==> src/rtl/tl_rr_grant_arbiter.sv <==
// tl_rr_grant_arbiter: N-way round-robin arbiter with valid/ready handshake.
// Drives a one-hot grant (all-zero when idle or in reset) and a binary index.
// Optional burst locking is compiled in with `define TL_RR_ARB_BURST_LOCK_EN;
// without it, in_last is ignored and every accepted beat re-arbitrates.
module tl_rr_grant_arbiter #(
  parameter int unsigned N    = 3,
  parameter int unsigned IDXW = 2
) (
  input  logic            clock,
  input  logic            reset_n,
  input  logic [N-1:0]    in_valid,
  input  logic [N-1:0]    in_last,
  output logic [N-1:0]    in_ready,
  output logic            out_valid,
  input  logic            out_ready,
  output logic [N-1:0]    out_grant,
  output logic [IDXW-1:0] out_idx,
  output logic            out_locked
);

  logic [IDXW-1:0] ptr;
  logic [IDXW-1:0] ptr_d;
  logic [IDXW-1:0] cand;
  logic [IDXW-1:0] scan_idx;
  logic            scan_hit;
  logic [IDXW-1:0] g;
  logic            sel_valid;
  logic [IDXW-1:0] ptr_inc;
  logic            fire;

`ifdef TL_RR_ARB_BURST_LOCK_EN
  logic            lock_q;
  logic            lock_d;
  logic [IDXW-1:0] owner_q;
  logic [IDXW-1:0] owner_d;
`else
  logic            unused_last;
  assign unused_last = ^in_last;
`endif

  // Round-robin scan: first valid requester starting at ptr, wrapping mod N.
  always_comb begin
    scan_idx = '0;
    scan_hit = 1'b0;
    cand     = '0;
    for (int unsigned k = 0; k < N; k++) begin
      cand = IDXW'((32'(ptr) + k) % N);
      if (!scan_hit && in_valid[cand]) begin
        scan_hit = 1'b1;
        scan_idx = cand;
      end
    end
  end

  // Grant selection: a held lock pins the grant to its owner, bubbles included.
  always_comb begin
    g         = scan_idx;
    sel_valid = scan_hit;
`ifdef TL_RR_ARB_BURST_LOCK_EN
    if (lock_q) begin
      g         = owner_q;
      sel_valid = in_valid[owner_q];
    end
`endif
  end

  // Downstream-facing outputs, forced to an all-zero grant while in reset.
  always_comb begin
    out_valid = 1'b0;
    out_grant = '0;
    out_idx   = '0;
    in_ready  = '0;
    if (reset_n && sel_valid) begin
      out_valid = 1'b1;
      out_grant = N'(1) << g;
      out_idx   = g;
      in_ready  = {N{out_ready}} & out_grant;
    end
  end

  assign fire    = out_valid & out_ready;
  assign ptr_inc = (32'(g) == N - 32'd1) ? '0 : g + IDXW'(1);

  // Next-state: advance ptr past the winner when a burst (or single beat) ends.
  always_comb begin
    ptr_d = ptr;
`ifdef TL_RR_ARB_BURST_LOCK_EN
    lock_d  = lock_q;
    owner_d = owner_q;
    if (fire) begin
      if (in_last[g]) begin
        lock_d = 1'b0;
        ptr_d  = ptr_inc;
      end else begin
        lock_d  = 1'b1;
        owner_d = g;
      end
    end
`else
    if (fire) begin
      ptr_d = ptr_inc;
    end
`endif
  end

  // State registers with synchronous active-low reset.
  always_ff @(posedge clock) begin
    if (!reset_n) begin
      ptr <= '0;
`ifdef TL_RR_ARB_BURST_LOCK_EN
      lock_q  <= 1'b0;
      owner_q <= '0;
`endif
    end else begin
      ptr <= ptr_d;
`ifdef TL_RR_ARB_BURST_LOCK_EN
      lock_q  <= lock_d;
      owner_q <= owner_d;
`endif
    end
  end

`ifdef TL_RR_ARB_BURST_LOCK_EN
  assign out_locked = lock_q;
`else
  assign out_locked = 1'b0;
`endif

endmodule

==> config.mk <==
export PLATFORM = ihp-sg13g2
export DESIGN_NAME = tl_rr_grant_arbiter
export DESIGN_NICKNAME = d
export VERILOG_FILES = /design/src/rtl/tl_rr_grant_arbiter.sv
export SDC_FILE = /design/constraint.sdc
export NUM_CORES = 1
export LEC_CHECK = 0
export BUFFER_PORTS_ARGS = -buffer_cell sg13g2_buf_2
export CORE_AREA = 25 25 88 91
export DETAILED_ROUTE_END_ITERATION = 10
export DIE_AREA = 0 0 113 116
export PLACE_DENSITY = 0.3
export SLEW_MARGIN = 25
export SYNTH_ARGS = -nofsm -noshare
export SYNTH_HDL_FRONTEND = slang
export SYNTH_SLANG_ARGS = --single-unit
export TNS_END_PERCENT = 50
==> constraint.sdc <==
create_clock -name clock -period 1 [get_ports clock]
set_clock_uncertainty 0.2 [all_clocks]
set_input_delay 0.15 -clock clock [delete_from_list [all_inputs] [get_ports clock]]
set_output_delay 0.15 -clock clock [all_outputs]
set_load 0.03 [all_outputs]
# --- Word level (Yosys, flattened, before mapping) ---
# Index checks and enable logic that the tools add are counted.
classes:
  add_sub_neg: 3
  div: 3
  order_cmp: 3
  eq_ne: 1
  n_shift: 1
  muxes: 17
  n_bitwise: 2
  reduce_logical: 5
ops:
  columns: ["operator", "count"]
  rows:
  - ["modulo 32 x 2 -> 32 bit, second input constant", 2]
  - ["modulo 2 x 2 -> 32 bit, second input constant", 1]
  - ["2-to-1 mux 2 bit", 5]
  - ["< comparator 2 x 3 -> 1 bit, second input constant", 3]
  - ["2-to-1 mux 1 bit", 7]
  - ["binary-select mux 1 bit (select 2 bit)", 3]
  - ["2-to-1 mux 3 bit", 2]
  - ["adder 2 x 1 -> 3 bit, second input constant", 1]
  - ["adder 2 x 2 -> 3 bit, second input constant", 1]
  - ["bitwise AND 3 bit", 1]
  - ["logical AND 1 bit", 3]
  - ["left shift 1 x 2 -> 3 bit, first input constant", 1]
  - ["adder 2 x 1 -> 2 bit, second input constant", 1]
  - ["== test 2 bit, second input constant", 1]
  - ["logical NOT 1 bit", 2]
  - ["bitwise AND 1 bit", 1]
totals:
  ff_bits: 2
  inputBits: 9
  out_inout_bits: 10

# --- Logic depth before layout (Yosys ltp) ---
# Gate-level depths: netlist of run 1.
logic_depth:
  depth_word: 13
  depth_mapped: 5

# --- Worst setup path after synthesis of run 1 ---
# OpenSTA, ideal clock, no wires.
synth_path:
  path_kind: "register -> output"
  from: "register ptr[0]"
  to: "output out_idx[0]"
  arrival_time_ns: 0.909
  required_time_ns: 0.650
  path_slack_ns: -0.259
  path_stages_with_launch: 6
  n_path_buf: 1
  cell_sequence: "dfrbpq_1 nor2b_1 o21ai_1 nand3_1 nor2_1 buf_1"
synth_via:
  elab_chain_len: 12
synth_lines:
  columns: ["element", "line_no", "text"]
  rows:
  - ["start: declaration", "21", "logic [IDXW-1:0] ptr;"]
  - ["start signal: assignment", "115", "ptr <= ptr_d;"]
  - ["branches (longest 11 deep; another with modulo 32 x 2 -> 32 bit)", null, null]
  - ["2-to-1 mux 2 bit (*)", "73", "if (reset_n && sel_valid) begin"]
  - ["end: declaration", "17", "output logic [IDXW-1:0] out_idx,"]
# Every way passes the cells marked *. The select of a mux whose other input is x is not followed.

# --- Final worst setup path of run 1 ---
layout_path:
  from: "register ptr[0]"
  to: "output in_ready[1]"
layout_via:
  elab_chain_len: 13
layout_lines:
  columns: ["element", "line_no", "text"]
  rows:
  - ["branches (longest 12 deep; another with modulo 32 x 2 -> 32 bit)", null, null]
  - ["2-to-1 mux 3 bit (*)", "73", null]
  - ["end: declaration", "13", "output logic [N-1:0] in_ready,"]
# Marked as above.

==> impl_metrics.json, run 1 <==
{
  "status": "complete, but fails checks",
  "violations": "setup timing",
  "wl_per_cell_um": 20.5,
  "tap-cell-count": 0,
  "setup_viol": 8,
  "cts_buffer_depth": 2,
  "synth.most_common_cell": "nor2_1",
  "grt_pass1_vias": 308,
  "synthTopCellsByArea": "dfrbpq_1, nor2_1, o21ai_1",
  "grt_usage_pct": 1.49,
  "cts_made_buffers": 3,
  "vdd_drop_max_mv": 2.78,
  "core-area_um2": 4010,
  "tightest_slew_ns": 0.172,
  "relSlewSlack_pct": 93.1,
  "hold_class": "in -> reg",
  "fillers": 323,
  "drtIter0Drc": 4,
  "critPathCaptureType": "output pin",
  "cp-start-kind": "flip-flop",
  "cap_violations": 0,
  "ctsHtreeMaxLevel": 1,
  "die_area_um2": 13100,
  "drive_gt1_share_pct": 42.4,
  "cp_slowest_cell": "dfrbpq_2",
  "syn-mean-instance-area_um2": 10.9,
  "max_freq_mhz": 849,
  "r2r-end": "ptr[1]",
  "clockRootBuffer": "buf_2",
  "worstPathArrival_ns": 0.83,
  "cts_tree": "built",
  "yosys_warnings": 1,
  "remaining_drc_errors": 0,
  "largest_reg_flops": 2,
  "yosys.area.top_type_share_pct": 25.0,
  "synthFlopType": "dfrbpq_1",
  "dpl_cell_area_um2": 622,
  "ys_types": 16,
  "synth_commonest_cells": "nor2_1, o21ai_1, buf_1, nand2b_1, nor2b_1",
  "slew_viol_final": 0,
  "critPathMaxFanout": 5,
  "fin_crit_ns": 1.18,
  "hpwl_mm": 1.11,
  "ys_seq_area_share_pct": 25.0,
  "finalNetCount": 77,
  "hold_start": "reset_n",
  "power.leakage_uw": 0.204,
  "r2r_start": "ptr[0]",
  "rsz0062_at_grt": "true",
  "period_share_pct": 118,
  "ioPinCount": 19,
  "io_buffers": 14,
  "num_rows": 17,
  "num_antenna_cells": 0,
  "die_w_um": 113,
  "finalHoldViolations": 0,
  "overflow": 0,
  "fanout_violations": 0,
  "p_per_area_nw_per_um2": 432,
  "path_clk_slew_ns": 0.02,
  "vias_per_cell": 4.39,
  "crit_chain": "nor2b_1, o21ai_1, nand3_1, buf_4, nor2_1, buf_2",
  "worstPathRequired_ns": 0.65,
  "holdPathEnd": "ptr[0]",
  "place_congestion": 0.486,
  "clk_latency_ns": 0.13,
  "syn_area_um2": 392,
  "yosys.area.top_type": "dfrbpq_1",
  "final_cell_area_um2": 715,
  "area_growth_syn_to_layout_pct": 82.4,
  "holdWs_ns": 0.0622,
  "path_class": "reg -> out",
  "grt_first_pass_wirelength_mm": 1.88,
  "wl_mm": 1.35,
  "drtPass1Iterations": 4,
  "vias": 290,
  "rrSetupSlack_ns": 0.02,
  "cpPeakStageDelay_ns": 0.20,
  "hold_path_depth": 4,
  "cp.buffers_inverters": 2,
  "top_regs": "ptr (2)",
  "cts.sinks": 2,
  "ys_seq_elements": 2,
  "cp_top_family": "buffers and inverters",
  "die_y_um": 116,
  "worstRegToRegCells": 6,
  "ant_nets": 0,
  "top_register": "ptr",
  "setup_ws_ns": -0.178,
  "synthCells": 36,
  "grt_max_degree": 6,
  "start_util_pct": 9.77,
  "antenna_found_initial": 0
}
## power breakdown
part	switching (uW)	internal [uW]
clock	25.7	58.0
combinational	55.4	49.9
sequential	3.26	116
## cells in the final DEF (no fill, tap or decap)
| master | n |
|---|---|
| nor2b_1 | 2 |
| nand3b_1 | 2 |
| tielo | 1 |
| dfrbpq_2 | 2 |
| buf_2 | 11 |
| inv_1 | 2 |
| nand3_1 | 2 |
| nor2b_2 | 1 |
| buf_4 | 7 |
| buf_8 | 1 |
| buf_1 | 13 |
| nor2_1 | 4 |
| nand2_2 | 1 |
| nor3_1 | 1 |
| inv_2 | 1 |
| tiehi | 2 |
| o21ai_1 | 4 |
| a21oi_1 | 2 |
| nor2_2 | 3 |
| nand2b_1 | 3 |
| nor3_2 | 1 |
## area by class of cell
type	count	area, um^2	area share (%)
Timing Repair Buffer	29	292	40.9
Multi-Input combinational cell	26	254	35.5
Sequential cell	2	102	14.2
Clock buffer	3	27.2	3.81
Tie cell	3	21.8	3.05
Inverter	3	18.1	2.54
## stage by stage
stage / TNS, ns / worst slack [ns] / util (%) / power, uW / std cells
3_3_place_gp: -0.780 / -0.119 / 15.5 / 214 / 62
2_1_floorplan: -0.299 / -0.0992 / - / 177 / 37
6_report: -1.20 / -0.178 / 17.8 / 309 / 66
3_5_place_dp: -0.844 / -0.143 / 15.5 / 213 / 62
5_1_grt: -1.97 / -0.259 / 17.8 / 333 / 66
4_1_cts: -1.36 / -0.188 / 17.4 / 311 / 66
## worst register-to-register path, delay by kind of cell (launching register included)
family	cells	stage delay, ns
buf+inv	2	0.16
simple gates	2	0.12
flops	1	0.20
compound gates	2	0.17
## how the worst max path moves through the flow
stage	startpoint	to	slack, ns	cells past startpoint
after floorplan	ptr[0]	out_idx[0]	-0.1	5
after global placement	in_valid[2]	in_ready[1]	-0.12	6
after detailed placement	in_valid[2]	out_idx[0]	-0.14	6
after CTS	ptr[1]	out_grant[2]	-0.19	5
after global routing	ptr[0]	in_ready[1]	-0.26	6
final	ptr[0]	in_ready[1]	-0.18	6
## metal layers
layer / global-route usage [%] / wire length [um] / up-vias
Metal1: - / - / 171
Metal2: 3.13 / 647 / 115
Metal3: 2.83 / 684 / 4
Metal4: 0 / 20 / 0
Metal5: 0 / 0 / -
## what timing repair did
item	in CTS	in global routing
pin swaps	4	4
resized for setup	6	3
hold buffers	0	0
setup endpoints to repair	11	11
setup buffers	1	0
## cells by family (layout without fill, tap and decap cells)
kind of cell / after synthesis / after routing / synth area share [%]
and+or+nand+nor: 20 / 20 / 47.2
other: 2 / 3 / 3.70
AOI/OAI and AO/OA: 6 / 6 / 13.9
DFF: 2 / 2 / 25.0
buffers and inverters: 6 / 35 / 10.2
Power figures use the tool's default switching activity.
==> run 2: changes to the inputs <==
--- a/config.mk
+++ b/config.mk
@@ -7,9 +7,9 @@
 export LEC_CHECK = 0
 export BUFFER_PORTS_ARGS = -buffer_cell sg13g2_buf_2
 export CORE_AREA = 25 25 88 91
+export CTS_CLUSTER_SIZE = 5
 export DETAILED_ROUTE_END_ITERATION = 10
 export DIE_AREA = 0 0 113 116
-export PLACE_DENSITY = 0.3
 export SLEW_MARGIN = 25
 export SYNTH_ARGS = -nofsm -noshare
 export SYNTH_HDL_FRONTEND = slang
==> constraint.sdc (replaced) <==
create_clock -name clock -period 1.4 [get_ports clock]
set_clock_uncertainty 0.2 [all_clocks]
set_input_delay 0.21 -clock clock [delete_from_list [all_inputs] [get_ports clock]]
set_output_delay 0.21 -clock clock [all_outputs]
set_load 0.03 [all_outputs]
==> impl_metrics.json, run 2 (same netlist as run 1, synthesis figures left out) <==
{
  "path_clk_slew_ns": 0.02,
  "grt_max_degree": 7,
  "finalHoldViolations": 0,
  "final_cell_area_um2": 544,
  "grt_first_pass_wirelength_mm": 2.01,
  "tap-cell-count": 0,
  "wl_per_cell_um": 24.1,
  "core-area_um2": 4010,
  "p_per_area_nw_per_um2": 371,
  "r2r_start": "ptr[0]",
  "holdPathEnd": "ptr[0]",
  "clk_latency_ns": 0.13,
  "relSlewSlack_pct": 92.8,
  "start_util_pct": 9.77,
  "r2r-end": "ptr[1]",
  "remaining_drc_errors": 0,
  "die_area_um2": 13100,
  "drtIter0Drc": 10,
  "place_congestion": 0.555,
  "grt_usage_pct": 1.48,
  "fin_setup_tns_ns": 0,
  "period_share_pct": 90.9,
  "ant_nets": 0,
  "vias": 269,
  "largest_reg_flops": 2,
  "dpl_cell_area_um2": 504,
  "max_freq_mhz": 786,
  "io_buffers": 14,
  "slew_viol_final": 0,
  "antenna_found_initial": 0,
  "worstRegToRegCells": 5,
  "mostFrequentLayoutCell": "buf_2",
  "cts_tree": "built",
  "vdd_drop_max_mv": 0.587,
  "die_w_um": 113,
  "fin_crit_ns": 1.27,
  "drive_gt1_share_pct": 42.3,
  "hold_start": "reset_n",
  "mostFrequentLayoutCells": "buf_2, nor2_1, o21ai_1, nand2b_1, nor2b_1",
  "fanout_violations": 0,
  "die_y_um": 116,
  "cp_slowest_cell": "dfrbpq_1",
  "cts_buffer_depth": 2,
  "cap_violations": 0,
  "critPathMaxFanout": 5,
  "cts.sinks": 2,
  "critPathCaptureType": "output pin",
  "fillers": 315,
  "overflow": 0,
  "ioPinCount": 19,
  "top_register": "ptr",
  "wl_metal3_um": 764,
  "num_antenna_cells": 0,
  "ctsHtreeMaxLevel": 1,
  "wl_mm": 1.25,
  "worstPathRequired_ns": 0.99,
  "worstPathArrival_ns": 0.86,
  "hold_class": "in -> reg",
  "tightest_slew_ns": 0.181,
  "top_regs": "ptr (2)",
  "path_class": "reg -> out",
  "metal2Wirelength_um": 487,
  "cts_made_buffers": 3,
  "cpPeakStageDelay_ns": 0.22,
  "grt_pass1_vias": 313,
  "crit_chain": "nand2b_1, a21oi_1, o21ai_1, nor2_2, buf_2",
  "setup_viol": 0,
  "finalNetCount": 63,
  "power.leakage_uw": 0.215,
  "status": "complete, no violations",
  "cp-start-kind": "flip-flop",
  "hold_path_depth": 3,
  "rrSetupSlack_ns": 0.40,
  "wl_metal4_um": 1,
  "hpwl_mm": 1.10,
  "rsz0062_at_grt": "false",
  "area_growth_syn_to_layout_pct": 38.9,
  "drtPass1Iterations": 3,
  "num_rows": 17,
  "vias_per_cell": 5.17,
  "clockRootBuffer": "buf_2"
}
[run 2: metal layers]
| metal | GRT usage, % | vias up | share of wire [%] |
|---|---|---|---|
| Metal1 | - | 143 | - |
| Metal2 | 2.74 | 124 | 39 |
| Metal3 | 3.11 | 2 | 61 |
| Metal4 | 0 | 0 | 0.080 |
| Metal5 | 0 | - | 0 |
[run 2: worst max path at each step]
stage,startpoint,endpoint,slack [ns],cells after the start
detailed placement,in_valid[2],out_grant[1],0.11,6
global route,ptr[1],out_grant[2],0.007,5
finish,ptr[1],out_grant[2],0.13,5
global placement,in_valid[2],out_idx[0],0.15,6
CTS,ptr[0],out_grant[1],0.07,5
floorplan,in_valid[2],out_idx[0],0.05,5
[run 2: through the flow]
step                      setup slack [ns]  hold slack (ns)  utilization, %  total power [uW]  cells
after floorplan                     0.0543           0.0971               -               119     37
after global placement               0.151            0.136            12.6               138     48
after detailed placement             0.111            0.158            12.6               140     48
after CTS                           0.0699           0.0610            13.3               203     51
after global routing               0.00717           0.0787            13.6               218     52
final                                0.127           0.0627            13.6               202     52
[run 2: critical path: cells and delay by family, from the launching register on]
family	cells	cell delay, ns
AO/OA/AOI/OAI	2	0.23
buffers and inverters	1	0.12
flip-flops	1	0.22
AND/OR/NAND/NOR	2	0.17
[run 2: power by group]
| group | total [uW] | switching, uW | internal, uW |
|---|---|---|---|
| clock network | 60.2 | 18.5 | 41.5 |
| registers | 85.4 | 2.88 | 82.5 |
| logic | 56.1 | 35.0 | 21.1 |
| total | 202 | 56.5 | 145 |
[run 2: what timing repair did]
action	CTS	global route
resized for setup	0	2
hold buffers	0	0
setup endpoints to repair	0	5
setup buffers	0	1
[run 2: cell type report]
class | instances | area, um^2 | area share, %
timing repair buffer | 15 | 134 | 24.7
sequential | 2 | 99.8 | 18.3
clock buffer | 3 | 27.2 | 5.00
multi-input combinational | 26 | 243 | 44.7
tie | 3 | 21.8 | 4.00
inverter | 3 | 18.1 | 3.33
==> run 3: changes to the inputs <==
--- a/config.mk
+++ b/config.mk
@@ -10,6 +10,7 @@
 export CTS_CLUSTER_SIZE = 5
 export DETAILED_ROUTE_END_ITERATION = 10
 export DIE_AREA = 0 0 113 116
+export PLACE_DENSITY_LB_ADDON = 0.1
 export SLEW_MARGIN = 25
 export SYNTH_ARGS = -nofsm -noshare
 export SYNTH_HDL_FRONTEND = slang
==> impl_metrics.json, run 3 (same netlist as run 1, synthesis figures left out) <==
{
  "cpPeakStageDelay_ns": 0.23,
  "cts_tree": "built",
  "holdPathEnd": "ptr[0]",
  "finalHoldViolations": 0,
  "status": "complete, no violations",
  "finalPower_uw": 201,
  "ctsHtreeMaxLevel": 1,
  "grt_pass1_vias": 284,
  "vdd_drop_max_mv": 0.385,
  "die_area_um2": 13100,
  "remaining_drc_errors": 0,
  "top_register": "ptr",
  "worstRegToRegCells": 5,
  "finalNetCount": 63,
  "cts.sinks": 2,
  "num_rows": 17,
  "grt_usage_pct": 1.40,
  "p_per_area_nw_per_um2": 371,
  "core-area_um2": 4010,
  "place_congestion": 0.504,
  "crit_chain": "nand2b_1, a21oi_1, o21ai_1, nor2_1, buf_2",
  "die_y_um": 116,
  "drtPass1Iterations": 3,
  "fin_crit_ns": 1.28,
  "register_area_um2": 98.0,
  "vias_per_cell": 4.98,
  "critPathCaptureType": "output pin",
  "cap_violations": 0,
  "tightest_slew_ns": 0.173,
  "clk_latency_ns": 0.13,
  "worstPathArrival_ns": 0.87,
  "power.leakage_uw": 0.214,
  "path_class": "reg -> out",
  "hold_path_depth": 3,
  "mostFrequentLayoutCell": "buf_2",
  "fanout_violations": 0,
  "grt_first_pass_wirelength_mm": 1.86,
  "hold_start": "reset_n",
  "area_growth_syn_to_layout_pct": 38.4,
  "start_util_pct": 9.77,
  "slew_viol_final": 0,
  "relSlewSlack_pct": 93.1,
  "clockRootBuffer": "buf_2",
  "period_share_pct": 91.3,
  "overflow": 0,
  "worstPathRequired_ns": 0.99,
  "vias": 259,
  "r2r_start": "ptr[0]",
  "hold_class": "in -> reg",
  "wl_mm": 1.26,
  "cp_slowest_cell": "dfrbpq_1",
  "ioPinCount": 19,
  "r2r-end": "ptr[1]",
  "fin_setup_tns_ns": 0,
  "max_freq_mhz": 783,
  "setup_viol": 0,
  "wl_per_cell_um": 24.2,
  "mostFrequentLayoutCells": "buf_2, nor2_1, o21ai_1, nand2b_1, nor2b_1",
  "grt_max_degree": 7,
  "hpwl_mm": 1.09,
  "die_w_um": 113,
  "cts_made_buffers": 3,
  "rrSetupSlack_ns": 0.36,
  "drive_gt1_share_pct": 40.4,
  "top_regs": "ptr (2)",
  "multiInputGateArea_um2": 243,
  "ant_nets": 0,
  "cts_buffer_depth": 2,
  "cp-start-kind": "flip-flop",
  "largest_reg_flops": 2,
  "drtIter0Drc": 18,
  "cts_hold_buf": 0,
  "fillers": 320,
  "num_antenna_cells": 0,
  "critPathMaxFanout": 6,
  "antenna_found_initial": 0,
  "tap-cell-count": 0,
  "path_clk_slew_ns": 0.02,
  "cp-startpoint": "ptr[0]",
  "io_buffers": 14,
  "rsz0062_at_grt": "false"
}
## run 3: worst max path at each step
| stage | end | slack, ns | cells past startpoint |
|---|---|---|---|
| after detailed placement | out_grant[1] | 0.11 | 6 |
| after floorplan | out_idx[0] | 0.05 | 5 |
| after global routing | out_grant[2] | 0.01 | 5 |
| after global placement | out_idx[0] | 0.12 | 6 |
| final | out_grant[2] | 0.12 | 5 |
| after CTS | out_grant[1] | 0.06 | 5 |
## run 3: layer usage
metal,wire length (um),track usage (%),share of wire [%]
Metal3,738,2.66,59
Metal4,0,0,0
Metal2,520,2.95,41
Metal5,0,0,0
## run 3: layout make-up
type / count / share of cell area, %
timing repair buffer: 15 / 24.7
sequential: 2 / 18.1
inverter: 3 / 3.34
tie: 3 / 4.01
multi-input combinational: 26 / 44.8
clock buffer: 3 / 5.02
## run 3: stage by stage
step	instance area, um^2	utilization (%)	setup WS (ns)	cells	hold slack [ns]
after floorplan	399	-	0.0543	37	0.0971
after global placement	504	12.6	0.116	48	0.160
after detailed placement	504	12.6	0.109	48	0.166
after CTS	532	13.3	0.0604	51	0.0638
after global routing	543	13.5	0.00981	52	0.0786
final	543	13.5	0.122	52	0.0679
## run 3: what timing repair did
action / CTS / global route
endpoints found under the setup margin: 0 / 2
setup buffers: 0 / 1
gates resized for setup: 0 / 1
## run 3: where the power goes
group          total [uW]  internal [uW]  switching (uW)
Sequential           84.9           81.9            2.98
Combinational        55.2           21.0            34.2
Clock                61.0           41.5            19.3
Total                 201            144            56.5
## run 3: critical path: cells and delay by family, from the launching register on
| kind | cells | cell delay, ns |
|---|---|---|
| AO/OA/AOI/OAI | 2 | 0.18 |
| flip-flops | 1 | 0.23 |
| AND/OR/NAND/NOR | 2 | 0.18 |
| buffers and inverters | 1 | 0.14 |
